This run uses the ASAP7 PDK with modified .lib files. The gates' delay, capacitance and power values were changed, so the results differ from those of the original ASAP7. The other PDK files (.lef, .gds, wire RC) are unchanged.

### config.mk
export PLATFORM = asap7
export DESIGN_NAME = shared_reg_arbiter
export DESIGN_NICKNAME = d
export VERILOG_FILES = /design/src/rtl/shared_reg_arbiter.sv
export SDC_FILE = /design/constraint.sdc
export NUM_CORES = 1
export LEC_CHECK = 0
export ABC_AREA = 0
export BUFFER_PORTS_ARGS = -buffer_cell BUFx2_ASAP7_75t_R
export CAP_MARGIN = 10
export CORE_MARGIN = 1
export CORE_UTILIZATION = 53
export CORNER = TC
export DETAILED_ROUTE_END_ITERATION = 16
export GPL_ROUTABILITY_DRIVEN = 0
export PLACE_DENSITY = 0.83
export SLEW_MARGIN = 20
export SYNTH_ARGS = -nofsm -noshare
export SYNTH_HDL_FRONTEND = slang
export SYNTH_SLANG_ARGS = --single-unit
export TC_NLDM_LIB_FILES = /design/modified/asap7sc7p5t_AO_RVT_TT_nldm_211120.lib /design/modified/asap7sc7p5t_INVBUF_RVT_TT_nldm_220122.lib /design/modified/asap7sc7p5t_OA_RVT_TT_nldm_211120.lib /design/modified/asap7sc7p5t_SIMPLE_RVT_TT_nldm_211120.lib /design/modified/asap7sc7p5t_SEQ_RVT_TT_nldm_220123.lib
### constraint.sdc
# times in ps, capacitances in fF
create_clock -name clk -period 425 [get_ports clk]
set_clock_uncertainty 20 [all_clocks]
set_input_delay 63.75 -clock clk [delete_from_list [all_inputs] [get_ports clk]]
set_output_delay 63.75 -clock clk [all_outputs]
set_load 1 [all_outputs]
### src/rtl/shared_reg_arbiter.sv
// Two-requester round-robin arbiter granting exclusive write ownership of one shared output register.
// Optional SHARED_REG_ARB_BURST_LIMIT_EN caps consecutive transfers at BURST while the other side waits.
module shared_reg_arbiter #(
  parameter int WIDTH = 8,
  parameter int BURST = 4
) (
  input  logic             clk,
  input  logic             rst_n,
  input  logic             req_a,
  input  logic [WIDTH-1:0] data_a,
  input  logic             req_b,
  input  logic [WIDTH-1:0] data_b,
  output logic             gnt_a,
  output logic             gnt_b,
  output logic [WIDTH-1:0] z,
  output logic             z_valid,
  output logic             owner
);

  typedef enum logic [1:0] {
    IDLE  = 2'd0,
    OWN_A = 2'd1,
    OWN_B = 2'd2
  } state_t;

  if (BURST < 1) begin : g_burst_check
    $error("shared_reg_arbiter: BURST must be >= 1");
  end

  state_t           state_q, state_d;
  logic             last_q, last_d;      // 0 = A owned most recently, 1 = B
  logic [WIDTH-1:0] z_q, z_d;
  logic             z_valid_q, z_valid_d;
  logic             owner_q, owner_d;
  logic             xfer_a, xfer_b;

`ifdef SHARED_REG_ARB_BURST_LIMIT_EN
  localparam int CW = $clog2(BURST + 1);
  localparam logic [CW-1:0] BURST_C = CW'(BURST);

  logic [CW-1:0] cnt_q, cnt_d, cnt_inc;
  logic          burst_done;
`endif

  assign xfer_a = (state_q == OWN_A) && req_a;
  assign xfer_b = (state_q == OWN_B) && req_b;

`ifdef SHARED_REG_ARB_BURST_LIMIT_EN
  // Saturating increment; a saturated counter still counts as "reaching" BURST.
  assign cnt_inc    = (cnt_q == BURST_C) ? cnt_q : cnt_q + CW'(1);
  assign burst_done = (cnt_inc == BURST_C);
`endif

  always_comb begin
    state_d   = state_q;
    last_d    = last_q;
    z_d       = z_q;
    z_valid_d = 1'b0;
    owner_d   = owner_q;

    if (xfer_a) begin
      z_d       = data_a;
      owner_d   = 1'b0;
      z_valid_d = 1'b1;
    end else if (xfer_b) begin
      z_d       = data_b;
      owner_d   = 1'b1;
      z_valid_d = 1'b1;
    end

    case (state_q)
      IDLE: begin
        if (req_a && (!req_b || last_q)) begin
          state_d = OWN_A;
        end else if (req_b) begin
          state_d = OWN_B;
        end
      end
      OWN_A: begin
        if (!req_a) begin
          state_d = req_b ? OWN_B : IDLE;
        end
`ifdef SHARED_REG_ARB_BURST_LIMIT_EN
        else if (burst_done && req_b) begin
          state_d = OWN_B;
        end
`endif
      end
      OWN_B: begin
        if (!req_b) begin
          state_d = req_a ? OWN_A : IDLE;
        end
`ifdef SHARED_REG_ARB_BURST_LIMIT_EN
        else if (burst_done && req_a) begin
          state_d = OWN_A;
        end
`endif
      end
      default: state_d = IDLE;
    endcase

    if (state_d != state_q) begin
      if (state_d == OWN_A) begin
        last_d = 1'b0;
      end else if (state_d == OWN_B) begin
        last_d = 1'b1;
      end
    end
  end

`ifdef SHARED_REG_ARB_BURST_LIMIT_EN
  always_comb begin
    cnt_d = cnt_q;
    if (state_d != state_q) begin
      cnt_d = '0;
    end else if (xfer_a || xfer_b) begin
      cnt_d = cnt_inc;
    end
  end

  always_ff @(posedge clk or negedge rst_n) begin
    if (!rst_n) begin
      cnt_q <= '0;
    end else begin
      cnt_q <= cnt_d;
    end
  end
`endif

  always_ff @(posedge clk or negedge rst_n) begin
    if (!rst_n) begin
      state_q   <= IDLE;
      last_q    <= 1'b1;
      z_q       <= '0;
      z_valid_q <= 1'b0;
      owner_q   <= 1'b0;
    end else begin
      state_q   <= state_d;
      last_q    <= last_d;
      z_q       <= z_d;
      z_valid_q <= z_valid_d;
      owner_q   <= owner_d;
    end
  end

  assign gnt_a   = (state_q == OWN_A);
  assign gnt_b   = (state_q == OWN_B);
  assign z       = z_q;
  assign z_valid = z_valid_q;
  assign owner   = owner_q;

endmodule

### asap7_excerpts/config.mk
# Some lines of asap7/config.mk
# A value set with ?= is a default, which the design's own settings replace.
export DONT_USE_CELLS          = *x1p*_ASAP7* *xp*_ASAP7*
export DONT_USE_CELLS          += SDF* ICG*
export MIN_ROUTING_LAYER       ?= M2
export MIN_CLK_ROUTING_LAYER   ?= M4
export MAX_ROUTING_LAYER       ?= M7
### asap7_excerpts/tech.lef
# Some lines of asap7/lef/asap7_tech_1x_201209.lef
LAYER M2
  TYPE ROUTING ;
  DIRECTION HORIZONTAL ;
  WIDTH 0.018 ;
  PITCH 0.045 0.036 ;
END M2
LAYER M3
  TYPE ROUTING ;
  DIRECTION VERTICAL ;
  PITCH 0.036 ;
  WIDTH 0.018 ;
END M3
LAYER M4
  TYPE ROUTING ;
  DIRECTION HORIZONTAL ;
  PITCH 0.048 ;
  WIDTH 0.024 ;
END M4
LAYER M5
  TYPE ROUTING ;
  DIRECTION VERTICAL ;
  PITCH 0.048 ;
  WIDTH 0.024 ;
END M5
LAYER M6
  TYPE ROUTING ;
  DIRECTION HORIZONTAL ;
  PITCH 0.064 ;
  WIDTH 0.032 ;
END M6
LAYER M7
  TYPE ROUTING ;
  DIRECTION VERTICAL ;
  PITCH 0.064 ;
  WIDTH 0.032 ;
  TYPE ROUTING ;
  DIRECTION VERTICAL ;
END M7
# Some lines of asap7/lef/asap7sc7p5t_28_R_1x_220121a.lef
SITE asap7sc7p5t
  CLASS CORE ;
  SIZE 0.054 BY 0.270 ;
END asap7sc7p5t
### asap7_excerpts/setRC.tcl
# Some lines of asap7/setRC.tcl
# Resistance in kohm and capacitance in fF, per um of wire. Final timing uses extracted values instead.
set_layer_rc -layer M2 -resistance 4.62311E-02 -capacitance 1.84542E-01
set_layer_rc -layer M3 -resistance 3.63251E-02 -capacitance 1.53955E-01
set_layer_rc -layer M4 -resistance 2.03083E-02 -capacitance 1.89434E-01
set_layer_rc -layer M5 -resistance 1.93005E-02 -capacitance 1.71593E-01
set_layer_rc -layer M6 -resistance 1.18619E-02 -capacitance 1.76146E-01
set_layer_rc -layer M7 -resistance 1.25311E-02 -capacitance 1.47030E-01
set_wire_rc -signal -resistance 3.23151E-02 -capacitance 1.73323E-01
set_wire_rc -clock -resistance 5.13971E-02 -capacitance 1.44549E-01
### asap7_excerpts/modified/cells.lib
/* Modified .lib (not the original ASAP7 values) */
/* An excerpt, not the whole library; the values are the modified ones that the flow read. It holds,
   for a selection of cell families, the type with the most instances after synthesis of the first
   run. It also covers part of the worst setup path after synthesis of the first run. Some of that
   path's arcs have their delay table, with only the index points near the path's slews and loads.
   Where several tables fit an arc's edges, the slowest sets its delay; tables that set no delay on
   this path are left out. Further tables are examples, with their first few index points only. All
   files have the units and conditions of the first. Other cells, attributes and tables are omitted.
   */
/* /design/modified/asap7sc7p5t_AO_RVT_TT_nldm_211120.lib (modified) */
library (asap7sc7p5t_AO_RVT_TT_nldm_211120) {
  delay_model : table_lookup;
  capacitive_load_unit (1,ff);
  leakage_power_unit : "1pW";
  time_unit : "1ps";
  voltage_unit : "1V";
  input_threshold_pct_fall : 50;
  input_threshold_pct_rise : 50;
  nom_voltage : 0.7;
  output_threshold_pct_fall : 50;
  output_threshold_pct_rise : 50;
  slew_lower_threshold_pct_fall : 10;
  slew_lower_threshold_pct_rise : 10;
  slew_upper_threshold_pct_fall : 90;
  slew_upper_threshold_pct_rise : 90;
  lu_table_template (delay_template_7x7_x1) {
    variable_1 : input_net_transition;
    variable_2 : total_output_net_capacitance;
  }
  cell (AOI21x1_ASAP7_75t_R) {
    area : 0.11664;
    leakage_power () {
      value : 77.445;
    }
    pin (Y) {
      direction : output;
      function : "(!A1 * !B) + (!A2 * !B)";
      timing () {
        related_pin : "A1";
        timing_sense : negative_unate;
        timing_type : combinational;
        cell_rise (delay_template_7x7_x1) {
          index_1 ("5, 10, 20");
          index_2 ("0.36, 0.72, 1.44");
          values ( \
            "8.47071, 10.0548, 13.0987", \
            "9.76368, 11.3328, 14.3949", \
            "11.6929, 13.5818, 16.9846" \
          );
        }
      }
    }
    pin (A1) {
      direction : input;
      capacitance : 0.83439;
    }
    pin (A2) {
      direction : input;
      capacitance : 0.722467;
    }
    pin (B) {
      direction : input;
      capacitance : 0.850778;
    }
  }
}
/* /design/modified/asap7sc7p5t_INVBUF_RVT_TT_nldm_220122.lib (modified) */
library (asap7sc7p5t_INVBUF_RVT_TT_nldm_211120) {
  lu_table_template (delay_template_7x7_x1) {
    variable_1 : input_net_transition;
    variable_2 : total_output_net_capacitance;
  }
  power_lut_template (power_template_7x7_x1) {
    variable_1 : input_transition_time;
    variable_2 : total_output_net_capacitance;
  }
  cell (BUFx6f_ASAP7_75t_R) {
    area : 0.1458;
    leakage_power () {
      value : 241.47;
    }
    pin (Y) {
      direction : output;
      function : "A";
      timing () {
        related_pin : "A";
        timing_sense : positive_unate;
        timing_type : combinational;
        cell_fall (delay_template_7x7_x1) {
          index_1 ("10, 20, 40");
          index_2 ("2.88, 5.76, 11.52");
          values ( \
            "23.8758, 26.9139, 31.9999", \
            "28.7015, 31.6965, 36.783", \
            "36.8195, 39.9631, 45.2263" \
          );
        }
      }
      internal_power () {
        related_pin : "A";
        rise_power (power_template_7x7_x1) {
          index_1 ("5, 10, 20");
          index_2 ("2.88, 5.76");
          values ( \
            "0.886273, 0.92642", \
            "0.868027, 0.905291", \
            "0.84247, 0.873529" \
          );
        }
      }
    }
    pin (A) {
      direction : input;
      capacitance : 1.23896;
    }
  }
  cell (INVx1_ASAP7_75t_R) {
    area : 0.04374;
    leakage_power () {
      value : 37.3459;
    }
    pin (Y) {
      direction : output;
      function : "!A";
    }
    pin (A) {
      direction : input;
      capacitance : 0.508341;
    }
  }
  cell (INVx4_ASAP7_75t_R) {
    area : 0.08748;
    pin (Y) {
      direction : output;
      function : "!A";
      timing () {
        related_pin : "A";
        timing_sense : negative_unate;
        timing_type : combinational;
        cell_rise (delay_template_7x7_x1) {
          index_1 ("40, 80");
          index_2 ("2.88, 5.76");
          values ( \
            "13.767, 18.59", \
            "18.5223, 25.1324" \
          );
        }
      }
    }
    pin (A) {
      direction : input;
      capacitance : 1.91589;
    }
  }
}
/* /design/modified/asap7sc7p5t_OA_RVT_TT_nldm_211120.lib (modified) */
library (asap7sc7p5t_OA_RVT_TT_nldm_211120) {
  lu_table_template (delay_template_7x7_x1) {
    variable_1 : input_net_transition;
    variable_2 : total_output_net_capacitance;
  }
  power_lut_template (power_template_7x7_x1) {
    variable_1 : input_transition_time;
    variable_2 : total_output_net_capacitance;
  }
  cell (OA211x2_ASAP7_75t_R) {
    area : 0.11664;
    leakage_power () {
      value : 110.912;
    }
    pin (Y) {
      direction : output;
      function : "(A1 * B * C) + (A2 * B * C)";
      timing () {
        related_pin : "B";
        timing_sense : positive_unate;
        timing_type : combinational;
        when : "(A1 * A2 * C)";
        cell_fall (delay_template_7x7_x1) {
          index_1 ("10, 20");
          index_2 ("1.44, 2.88");
          values ( \
            "49.7278, 55.1854", \
            "54.1833, 59.6147" \
          );
        }
      }
      internal_power () {
        related_pin : "C";
        when : "(!A1 * A2 * B)";
        rise_power (power_template_7x7_x1) {
          index_1 ("5, 10");
          index_2 ("1.44, 2.88, 5.76");
          values ( \
            "0.171504, 0.177137, 0.184335", \
            "0.169708, 0.175468, 0.18316" \
          );
        }
      }
    }
    pin (A1) {
      direction : input;
      capacitance : 0.42464;
    }
    pin (A2) {
      direction : input;
      capacitance : 0.44971;
    }
    pin (B) {
      direction : input;
      capacitance : 0.342616;
    }
    pin (C) {
      direction : input;
      capacitance : 0.351875;
    }
  }
}
/* /design/modified/asap7sc7p5t_SIMPLE_RVT_TT_nldm_211120.lib (modified) */
library (asap7sc7p5t_SIMPLE_RVT_TT_nldm_211120) {
  lu_table_template (delay_template_7x7_x1) {
    variable_1 : input_net_transition;
    variable_2 : total_output_net_capacitance;
  }
  cell (AND2x2_ASAP7_75t_R) {
    area : 0.08748;
    leakage_power () {
      value : 55.4208;
    }
    pin (Y) {
      direction : output;
      function : "(A * B)";
      timing () {
        related_pin : "A";
        timing_sense : positive_unate;
        timing_type : combinational;
        cell_rise (delay_template_7x7_x1) {
          index_1 ("5, 10");
          index_2 ("1.44, 2.88");
          values ( \
            "21.5838, 25.5638", \
            "22.9292, 26.8972" \
          );
        }
      }
    }
    pin (A) {
      direction : input;
      capacitance : 0.439827;
    }
    pin (B) {
      direction : input;
      capacitance : 0.478953;
    }
  }
  cell (NAND2x1_ASAP7_75t_R) {
    area : 0.08748;
    leakage_power () {
      value : 31.0201;
    }
    pin (Y) {
      direction : output;
      function : "(!A) + (!B)";
    }
    pin (A) {
      direction : input;
      capacitance : 0.940674;
    }
    pin (B) {
      direction : input;
      capacitance : 0.940814;
    }
  }
  cell (NAND2x2_ASAP7_75t_R) {
    area : 0.1458;
    pin (Y) {
      direction : output;
      function : "(!A) + (!B)";
      timing () {
        related_pin : "B";
        timing_sense : negative_unate;
        timing_type : combinational;
        cell_fall (delay_template_7x7_x1) {
          index_1 ("5, 10, 20, 40");
          index_2 ("2.88, 5.76, 11.52");
          values ( \
            "9.61188, 14.1678, 23.1911", \
            "11.4114, 16.0035, 25.0268", \
            "14.4693, 19.4905, 28.4279", \
            "18.6023, 25.4384, 35.8912" \
          );
        }
      }
    }
    pin (A) {
      direction : input;
      capacitance : 1.82595;
    }
    pin (B) {
      direction : input;
      capacitance : 1.93754;
    }
  }
  cell (NOR2x1_ASAP7_75t_R) {
    area : 0.08748;
    leakage_power () {
      value : 32.8251;
    }
    pin (Y) {
      direction : output;
      function : "(!A * !B)";
      timing () {
        related_pin : "A";
        timing_sense : negative_unate;
        timing_type : combinational;
        cell_rise (delay_template_7x7_x1) {
          index_1 ("5, 10");
          index_2 ("0.72, 1.44");
          values ( \
            "15.6685, 20.4051", \
            "18.2069, 22.9809" \
          );
        }
      }
    }
    pin (A) {
      direction : input;
      capacitance : 0.741006;
    }
    pin (B) {
      direction : input;
      capacitance : 0.752713;
    }
  }
  cell (OR3x1_ASAP7_75t_R) {
    area : 0.08748;
    leakage_power () {
      value : 57.2962;
    }
    pin (Y) {
      direction : output;
      function : "(A) + (B) + (C)";
      timing () {
        related_pin : "C";
        timing_sense : positive_unate;
        timing_type : combinational;
        cell_fall (delay_template_7x7_x1) {
          index_1 ("10, 20, 40");
          index_2 ("0.72, 1.44, 2.88");
          values ( \
            "43.0295, 48.3528, 57.1591", \
            "46.1205, 51.4364, 60.2063", \
            "51.5786, 56.9468, 65.7774" \
          );
        }
      }
    }
    pin (A) {
      direction : input;
      capacitance : 0.561934;
    }
    pin (B) {
      direction : input;
      capacitance : 0.525409;
    }
    pin (C) {
      direction : input;
      capacitance : 0.525681;
    }
  }
  cell (TIEHIx1_ASAP7_75t_R) {
    area : 0.04374;
    leakage_power () {
      value : 0.31566;
    }
    pin (H) {
      direction : output;
      function : "1";
    }
  }
}
/* /design/modified/asap7sc7p5t_SEQ_RVT_TT_nldm_220123.lib (modified) */
library (asap7sc7p5t_SEQ_RVT_TT_nldm_220123) {
  lu_table_template (delay_template_7x7) {
    variable_1 : input_net_transition;
    variable_2 : total_output_net_capacitance;
  }
  power_lut_template (passive_power_template_7x1) {
    variable_1 : input_transition_time;
  }
  cell (DFFASRHQNx1_ASAP7_75t_R) {
    area : 0.37908;
    leakage_power () {
      value : 187.561;
    }
    pin (QN) {
      direction : output;
      function : "IQN";
      timing () {
        related_pin : "CLK";
        timing_sense : non_unate;
        timing_type : rising_edge;
        cell_fall (delay_template_7x7) {
          index_1 ("5, 10");
          index_2 ("2.88, 5.76");
          values ( \
            "73.2655, 87.9034", \
            "75.1505, 89.7882" \
          );
        }
      }
    }
    pin (CLK) {
      direction : input;
      capacitance : 0.361061;
      internal_power () {
        when : "(!D * !RESETN * !SETN * !QN)";
        rise_power (passive_power_template_7x1) {
          index_1 ("5, 10, 20");
          values ( \
            "0.339108, 0.335417, 0.32922" \
          );
        }
      }
    }
    pin (D) {
      direction : input;
      capacitance : 0.43811;
    }
    pin (RESETN) {
      direction : input;
      capacitance : 0.577036;
    }
    pin (SETN) {
      direction : input;
      capacitance : 0.841971;
    }
    ff (IQN,IQNN) {
      clear : "!SETN";
      clocked_on : "CLK";
      next_state : "!D";
      preset : "!RESETN";
    }
  }
}
(results with the modified .lib)
# Word level (Yosys, flattened, before mapping)
# Cells that the tools add are included.
# word_totals
wordCells	34
register_bits	13
out_inout_bits	12
inputBits	20
# classes
mux	15
n_eq_ne	5
reduce_logical	9
# op_table
cell	n
$mux 8	2
$mux 2	5
$mux 1	7
$pmux 2 s3	1
$eq 2x1->1 const B	2
$eq 2x2->1 const B	2
$reduce_bool 2->1	2
$logic_and 1x1->1	3
$logic_not 2->1	1
$ne 2x2->1	1
$reduce_and 2->1	1
$logic_not 1->1	1
$logic_or 1x1->1	1

# Longest topological paths before layout
# Gate-level depths: netlist of the first run.
# depth
ltp_word	8
mapped_depth	6

# Worst setup path after synthesis of the first run
# Ideal clock, no wire load.
# synth_timing
path_kind	register to register
startpoint	reg state_q[1]
endpoint	reg z_q[0] (netlist: z[0])
arrival_ps	259.9
path_buffers	2
path_slack_ps	136.3
stages_incl_launch_ff	7
cell_sequence	DFFASRHQNx1 -> INVx4 -> BUFx12f -> NAND2x2 -> OR3x1 -> OA211x2 -> BUFx6f
# synth_between
elab_chain_len	3
# synth_rtl
element	line	source
start: declaration	30	state_t state_q, state_d;
start signal: assignment	138	state_q <= state_d;
$eq 2x1->1 or $eq 2x2->1 (tied branches)	45, 46	
$logic_and 1x1->1 (on tied branches)	45, 46	
$mux 8 or $reduce_bool 2->1 (tied branches)	-	
end signal: assignment	140	z_q <= z_d;
end: declaration	32	logic [WIDTH-1:0] z_q, z_d;
# Several ways; a longest one is shown, not always the timed one.
# A chain may end at the register's enable or synchronous reset.

# Final worst setup path of the first run
# layout_timing
startpoint	reg state_q[0]
endpoint	out gnt_a
# layout_between
elab_chain_len	1
# layout_rtl
element	line	source
$eq 2x1->1	146	assign gnt_a = (state_q == OWN_A);
end: declaration	13	output logic gnt_a,
# Every way passes these cells.

# The excerpt's cells in the synthesized netlist of the first run
# synth_cells_by_type
lib_cell	n	total_area_um2
DFFASRHQNx1	13	4.928
INVx1	12	0.525
BUFx6f	8	1.166
OR3x1	8	0.700
OA211x2	7	0.816
AND2x2	4	0.350
AOI21x1	3	0.350
NAND2x1	2	0.175
NAND2x2	1	0.146
INVx4	1	0.087
NOR2x1	1	0.087
TIEHIx1	1	0.044
types not in the excerpt (11)	18	1.983
total	79	11.358

# Slew, load and delay along the worst setup path after synthesis of the first run
# Ideal clock, no wire load.
# synth_launch
path_kind	register to register
launch_clock_arrival_ps	0.0
# synth_path_arcs
lib_cell	pins	edge_in_out	input_slew_ps	fanout	output_load_fF	cell_delay_ps	out_arrival_ps
DFFASRHQNx1	CLK to QN	rise to fall	0.0	6	4.55	79.9	79.9
INVx4	A to Y	fall to rise	53.1	2	2.89	15.4	95.2
BUFx12f	A to Y	rise to rise	17.5	10	6.65	26.7	121.9
NAND2x2	B to Y	rise to fall	13.8	9	5.45	16.8	138.7
OR3x1	C to Y	fall to fall	23.1	1	0.34	44.1	182.9
OA211x2	B to Y	fall to fall	14.3	1	1.24	50.9	233.7
BUFx6f	A to Y	fall to fall	20.1	1	0.44	26.2	259.9
# synth_capture
arrival_ps	259.9
required_time_ps	396.3
path_slack_ps	136.3

(results with the modified .lib)
==> results of run 1 <==
layout by cell type (no fill, tap or decap), drive strengths merged:
cell type,n
BUF,35
INV,15
DFFASRHQN,13
TIEHI,13
OR3,8
OR4,7
OA211,7
AND2,4
AOI21,3
NAND2,3
AO21,2
AO22,1
OA21,1
AND3,1
AND4,1
OAI21,1
NOR2,1
OAI22,1
cell usage after synthesis:
cell                     number
BUFx12f_ASAP7_75t_R           1
INVx2_ASAP7_75t_R             1
AND4x1_ASAP7_75t_R            1
NAND2x2_ASAP7_75t_R           1
INVx1_ASAP7_75t_R            12
AO22x1_ASAP7_75t_R            1
OA211x2_ASAP7_75t_R           7
NAND2x1_ASAP7_75t_R           2
AND2x2_ASAP7_75t_R            4
TIEHIx1_ASAP7_75t_R           1
DFFASRHQNx1_ASAP7_75t_R      13
BUFx6f_ASAP7_75t_R            8
INVx4_ASAP7_75t_R             1
BUFx3_ASAP7_75t_R             1
NOR2x1_ASAP7_75t_R            1
AOI21x1_ASAP7_75t_R           3
OA21x2_ASAP7_75t_R            1
OR4x1_ASAP7_75t_R             7
AO21x1_ASAP7_75t_R            2
OAI22x1_ASAP7_75t_R           1
OAI21x1_ASAP7_75t_R           1
AND3x1_ASAP7_75t_R            1
OR3x1_ASAP7_75t_R             8
through the flow:
step	instances	hold WS [ps]
global placement	144	44.8
finish	149	11.6
floorplan	91	14.7
CTS	149	12.0
detailed placement	144	44.7
global route	149	10.5
registers in the layout (all words and copies together), names as in the netlist:
signal,flops
state_q,2
owner,1
z,8
z_valid,1
last_q,1
area by class of cell:
class                           count  area [sq um]  share of cell area, %
Clock buffer                        3         0.219                   1.57
Timing Repair Buffer               32          2.33                   16.8
Clock inverter                      1        0.0437                  0.315
Inverter                           14         0.671                   4.83
Tap cell                           32         0.933                   6.72
Sequential cell                    13          4.93                   35.5
Tie cell                           13         0.569                   4.09
Multi-Input combinational cell     41          4.20                   30.2
worst max-delay path by stage:
stage	startpoint	cells past startpoint	slack, ps	endpoint
after floorplan	state_q[1]	6	136	z[0]
final	state_q[0]	3	71	gnt_a
after global placement	state_q[0]	4	107	z[2]
after CTS	state_q[0]	3	73	gnt_a
after global routing	state_q[0]	3	64	gnt_a
after detailed placement	state_q[0]	4	100	z[4]
layer usage:
metal	global-route usage [%]	up-vias	wire [um]
M7	0	-	0
M1	-	324	-
M3	12.4	63	101
M4	2.16	20	23
M6	0	0	0
M2	13.7	453	75
M5	4.22	0	19
worst max-delay path, delay by kind of cell (launching register included):
family                 cells  cell delay (ps)
and+or+nand+nor            1               35
DFF                        1              113
buffers and inverters      2               64
power by group:
part / total, mW / switching [mW] / leakage, nW / internal [mW]
Clock: 0.0234 / 0.0101 / 0.139 / 0.0133
Sequential: 0.0765 / 0.00832 / 1.53 / 0.0682
Combinational: 0.0660 / 0.0242 / 3.59 / 0.0418
logic make-up (layout without fill, tap and decap cells):
kind of cell	Yosys count	after routing	share of synthesized area, %
AND/OR/NAND/NOR	25	25	20.8
buffers and inverters	24	50	19.3
other	1	13	0.385
AO/OA/AOI/OAI	16	16	16.2
flip-flops	13	13	43.4
==> impl_metrics.tcl, run 1 <==
set metrics [dict create \
    die_height_um 6.63 \
    clock_latency_ps 55 \
    coreArea_sq_um 19.8 \
    horizontal_die_dimension_um 6.63 \
    postSynthAreaPerCell_sq_um 0.144 \
    post-layout-total-power_mw 0.166 \
    drcViolationCount 0 \
    num_antenna_cells 0 \
    timing.max_slew.rel_slack_pct 64.8 \
    layout.filler_cells 119 \
    power.static_leakage_nw 5.26 \
    setup_violations 0 \
    grt_max_degree 15 \
    h-tree-depth 1 \
    min-delay-path-class "in2async" \
    cts.sink_count 13 \
    synth-seq-cells 13 \
    syn2layout_area_growth_pct 22.3 \
    grt_overflow_total 0 \
    hpwlAfterDp_um 174 \
    route.detailed.wl_per_inst_um 1.47 \
    postLayoutSetupSlackWorst_ps 70.9 \
    drt_first_pass_iters 2 \
    vias 860 \
    timing.final.crit_period_ps 354 \
    slew_violations 0 \
    globalRouteTotalUtil_pct 6.56 \
    placement.cell_area_sq_um 13.6 \
    dp_worst_setup_slack_ps 99.7 \
    required_ps 341 \
    top_area_cells_in_the_synthesized_netlist "DFFASRHQNx1_ASAP7_75t_R 43%, BUFx6f_ASAP7_75t_R 10%, OA211x2_ASAP7_75t_R 7.2%" \
    cts_buffers 3 \
    slowest_stage "DFFASRHQNx1_ASAP7_75t_R" \
    cellPowerDensity_nw_per_um2 11900 \
    critical_path.reg2reg.endpoint "z[4]" \
    syn_area_sq_um 11.4 \
    crit_path_cell_trace "INVx2 -> AND2x2 -> BUFx2" \
    setup.worst_path.start_class "flip-flop" \
    cts_root_buf "BUFx2_ASAP7_75t_R" \
    category_of_the_most_critical_setup_path "reg2out" \
    cts.repair_timing.setup_buffer_count 0 \
    ctsResizeCount 0 \
    cp_max_fo 14 \
    synth.yosys.warnings 1 \
    rsz0062_at_grt "false" \
    vias_per_cell 5.77 \
    grt_pass1_wl_um 360 \
    num-nets-final 138 \
    timing_worst_slew_pin_value_ps 113 \
    cp.arrival_ps 270 \
    fin_tns_setup_ps 0 \
    grt_pass1_vias 845 \
    outcome "finished, final reports clean" \
    utilization_pct 70.1 \
    critPathMaxStageDelay_ps 113 \
    cts.clk_slew.worst_paths_ps 29 \
    rr_worst_depth 4 \
    initial_utilization_pct 57.3 \
    netlist-cell-type-count 23 \
    design.die.area_sq_um 43.9 \
    regToRegSetupSlack_ps 92 \
    initialDrtViolationCount 7 \
    design.portCount 32 \
    rows 16 \
    yosysSeqAreaShare_pct 43.4 \
    clock.fmax_mhz 2820 \
    drive_gt1_share_pct 42.7 \
    tritoncts "done" \
    period_share_pct 83.3 \
    portion_of_synthesized_cell_area_occupied_by_the_leading_cell_type_pct 43.4 \
    port_buffers 31 \
    drv.max_cap_violation_count 0 \
    detailed_route_wl_um 219 \
    r2r_start "state_q[0]" \
    timing.final.hold_violations 0 \
    ir_worst_vdd_mv 3.65 \
    post_cts_hold_buffer_count 1 \
    end_kind "output pin" \
    yosys.area.top_type "DFFASRHQNx1_ASAP7_75t_R" \
    max-clock-path-buffers 2 \
    postSynthCellCount 79 \
    finish.instance_area_sq_um 13.9 \
    antenna_violating_nets_left 0 \
]
No activity file was read; power rests on OpenSTA's default activity.
==> run 2, diff against run 1 <==
--- a/config.mk
+++ b/config.mk
@@ -9,11 +9,11 @@
 export BUFFER_PORTS_ARGS = -buffer_cell BUFx2_ASAP7_75t_R
 export CAP_MARGIN = 10
 export CORE_MARGIN = 1
-export CORE_UTILIZATION = 53
+export CORE_UTILIZATION = 49
 export CORNER = TC
 export DETAILED_ROUTE_END_ITERATION = 16
 export GPL_ROUTABILITY_DRIVEN = 0
-export PLACE_DENSITY = 0.83
+export PLACE_DENSITY = 0.78
 export SLEW_MARGIN = 20
 export SYNTH_ARGS = -nofsm -noshare
 export SYNTH_HDL_FRONTEND = slang
==> constraint.sdc (replaced) <==
# times in ps, capacitances in fF
create_clock -name clk -period 356 [get_ports clk]
set_clock_uncertainty 20 [all_clocks]
set_input_delay 53.4 -clock clk [delete_from_list [all_inputs] [get_ports clk]]
set_output_delay 53.4 -clock clk [all_outputs]
set_load 1 [all_outputs]
(results with the modified .lib)
==> run 2 against run 1 <==
Utilization down 5.0 points. Highest routed layer unchanged. Global-route usage down 0.21 points. Setup slack got worse by 25 ps. Largest power group unchanged. Non-clock buffer count up 3. Largest cell class unchanged.
==> impl_metrics.tcl, run 2 (synthesis results as in run 1) <==
set metrics [dict create \
    drive_gt1_share_pct 44.2 \
    cts.clk_slew.worst_paths_ps 28 \
    fin_tns_setup_ps 0 \
    outcome "finished, final reports clean" \
    globalRouteTotalUtil_pct 6.35 \
    max_ffs_per_register 8 \
    layout_commonest_cell "BUFx2_ASAP7_75t_R" \
    category_of_the_most_critical_setup_path "reg2out" \
    detailed_route_wl_um 226 \
    setup.worst_path.start_class "flip-flop" \
    power.static_leakage_nw 5.41 \
    place_inst 147 \
    design.portCount 32 \
    antenna_violating_nets_left 0 \
    grt_overflow_total 0 \
    timing.final.crit_period_ps 310 \
    seqPwrFrac_pct 44.9 \
    horizontal_die_dimension_um 6.81 \
    reported_net_switching_power_mw 0.0514 \
    comb_power_share_pct 41.3 \
    post-layout-total-power_mw 0.200 \
    cts_root_buf "BUFx2_ASAP7_75t_R" \
    power.clock.fraction_pct 13.9 \
    slew_violations 0 \
    design.die.area_sq_um 46.4 \
    post_layout_nonfiller_instances 154 \
    port_buffers 31 \
    period_share_pct 87.2 \
    grt_pass1_vias 878 \
    setup_violations 0 \
    ir_worst_vdd_mv 4.42 \
    tritoncts "done" \
    syn2layout_area_growth_pct 24.9 \
    detailroute.wirelength.m3_um 111 \
    min-delay-path-class "in2reg" \
    timing_worst_slew_pin_value_ps 66.8 \
    vias_per_cell 5.69 \
    routedLengthm2_um 73 \
    postLayoutSetupSlackWorst_ps 45.7 \
    hpwlAfterDp_um 174 \
    drcViolationCount 0 \
    cp.arrival_ps 237 \
    die_height_um 6.81 \
    initial_utilization_pct 52.1 \
    h-tree-depth 1 \
    grt_pass1_wl_um 356 \
    required_ps 283 \
    max-clock-path-buffers 2 \
    timing.max_slew.rel_slack_pct 79.1 \
    end_kind "output pin" \
    clock.fmax_mhz 3220 \
    switching_power_as_a_share_of_total_power_pct 25.7 \
    drv.max_cap_violation_count 0 \
    layout.cells.most_common_list "37 x BUFx2_ASAP7_75t_R, 13 x INVx1_ASAP7_75t_R, 13 x DFFASRHQNx1_ASAP7_75t_R, 13 x TIEHIx1_ASAP7_75t_R, 8 x OR3x1_ASAP7_75t_R" \
    ctsResizeCount 0 \
    drt_first_pass_iters 2 \
    grt_max_degree 14 \
    power_report.internal_total_mw 0.149 \
    rows 17 \
    cp_max_fo 13 \
    vias 876 \
    initialDrtViolationCount 8 \
    coreArea_sq_um 21.8 \
    clock_latency_ps 56 \
    dp_worst_setup_slack_ps 77.7 \
    timing.final.hold_violations 0 \
    cellPowerDensity_nw_per_um2 14100 \
    rsz0062_at_grt "false" \
    num-nets-final 141 \
    cts_buffers 3 \
    num_antenna_cells 0 \
    route.detailed.wl_per_inst_um 1.47 \
    wl_m4_um 24 \
    cts.sink_count 13 \
]
run 2: cell types whose count changed in the layout (fill, tap and decap cells not counted), sizes merged:
cell | before | now
BUF | 35 | 38
run 2: critical path: stages (launching register included):
cell and delay [ps]:
DFFASRHQNx1_ASAP7_75t_R 74, BUFx3_ASAP7_75t_R 48, AND2x2_ASAP7_75t_R 32, BUFx2_ASAP7_75t_R 27
run 2: final timing paths:
| kind | from | end | slack [ps] | cells after the start |
|---|---|---|---|---|
| worst max register to register | state_q[1] | z[7] | 75 | 4 |
| worst min register to register | z[5] | z[5] | 42 | 1 |
| max in group asynchronous | rst_n | last_q | 248 | 3 |
| worst max-delay path | state_q[0] | gnt_b | 46 | 3 |
| worst min-delay path | req_a | state_q[0] | 5 | 2 |
| min in group asynchronous | rst_n | z[2] | 23 | 3 |
run 2: power groups by stage:
stage	Sequential, mW	Clock (mW)	Combinational [mW]
floorplan	0.0905	0	0.0957
global placement	0.0912	0	0.0812
detailed placement	0.0914	0	0.0822
CTS	0.0898	0.0280	0.0828
global route	0.0906	0.0293	0.0864
finish	0.0898	0.0277	0.0826
run 2: area by class of cell:
| class | instances | area (sq um) |
|---|---|---|
| clock buffer | 3 | 0.219 |
| clock inverter | 1 | 0.0437 |
| fill | 144 | 7.63 |
| inverter | 14 | 0.671 |
| multi-input combinational | 41 | 4.20 |
| sequential | 13 | 4.93 |
| tap | 34 | 0.991 |
| tie | 13 | 0.569 |
| timing repair buffer | 35 | 2.57 |
run 2: layer usage:
layer	share of wire, %	GRT usage, %	vias up
M7	0	0	-
M6	0	0	0
M5	7.5	3.71	0
M4	11	2.38	23
M3	49	12.9	74
M2	32	12.1	449
M1	-	-	330
run 2: timing repair:
item,in CTS,in global routing
hold buffers,1,2
hold endpoints to repair,13,2
setup buffers,0,0
run 2: stage by stage:
step	util [%]	hold slack [ps]	area (sq um)
2_1_floorplan	-	4.33	11.9
3_3_place_gp	62.8	43.8	13.7
3_5_place_dp	62.8	44.6	13.7
4_1_cts	64.4	0.836	14.0
5_1_grt	65.0	4.40	14.2
6_report	65.0	5.40	14.2
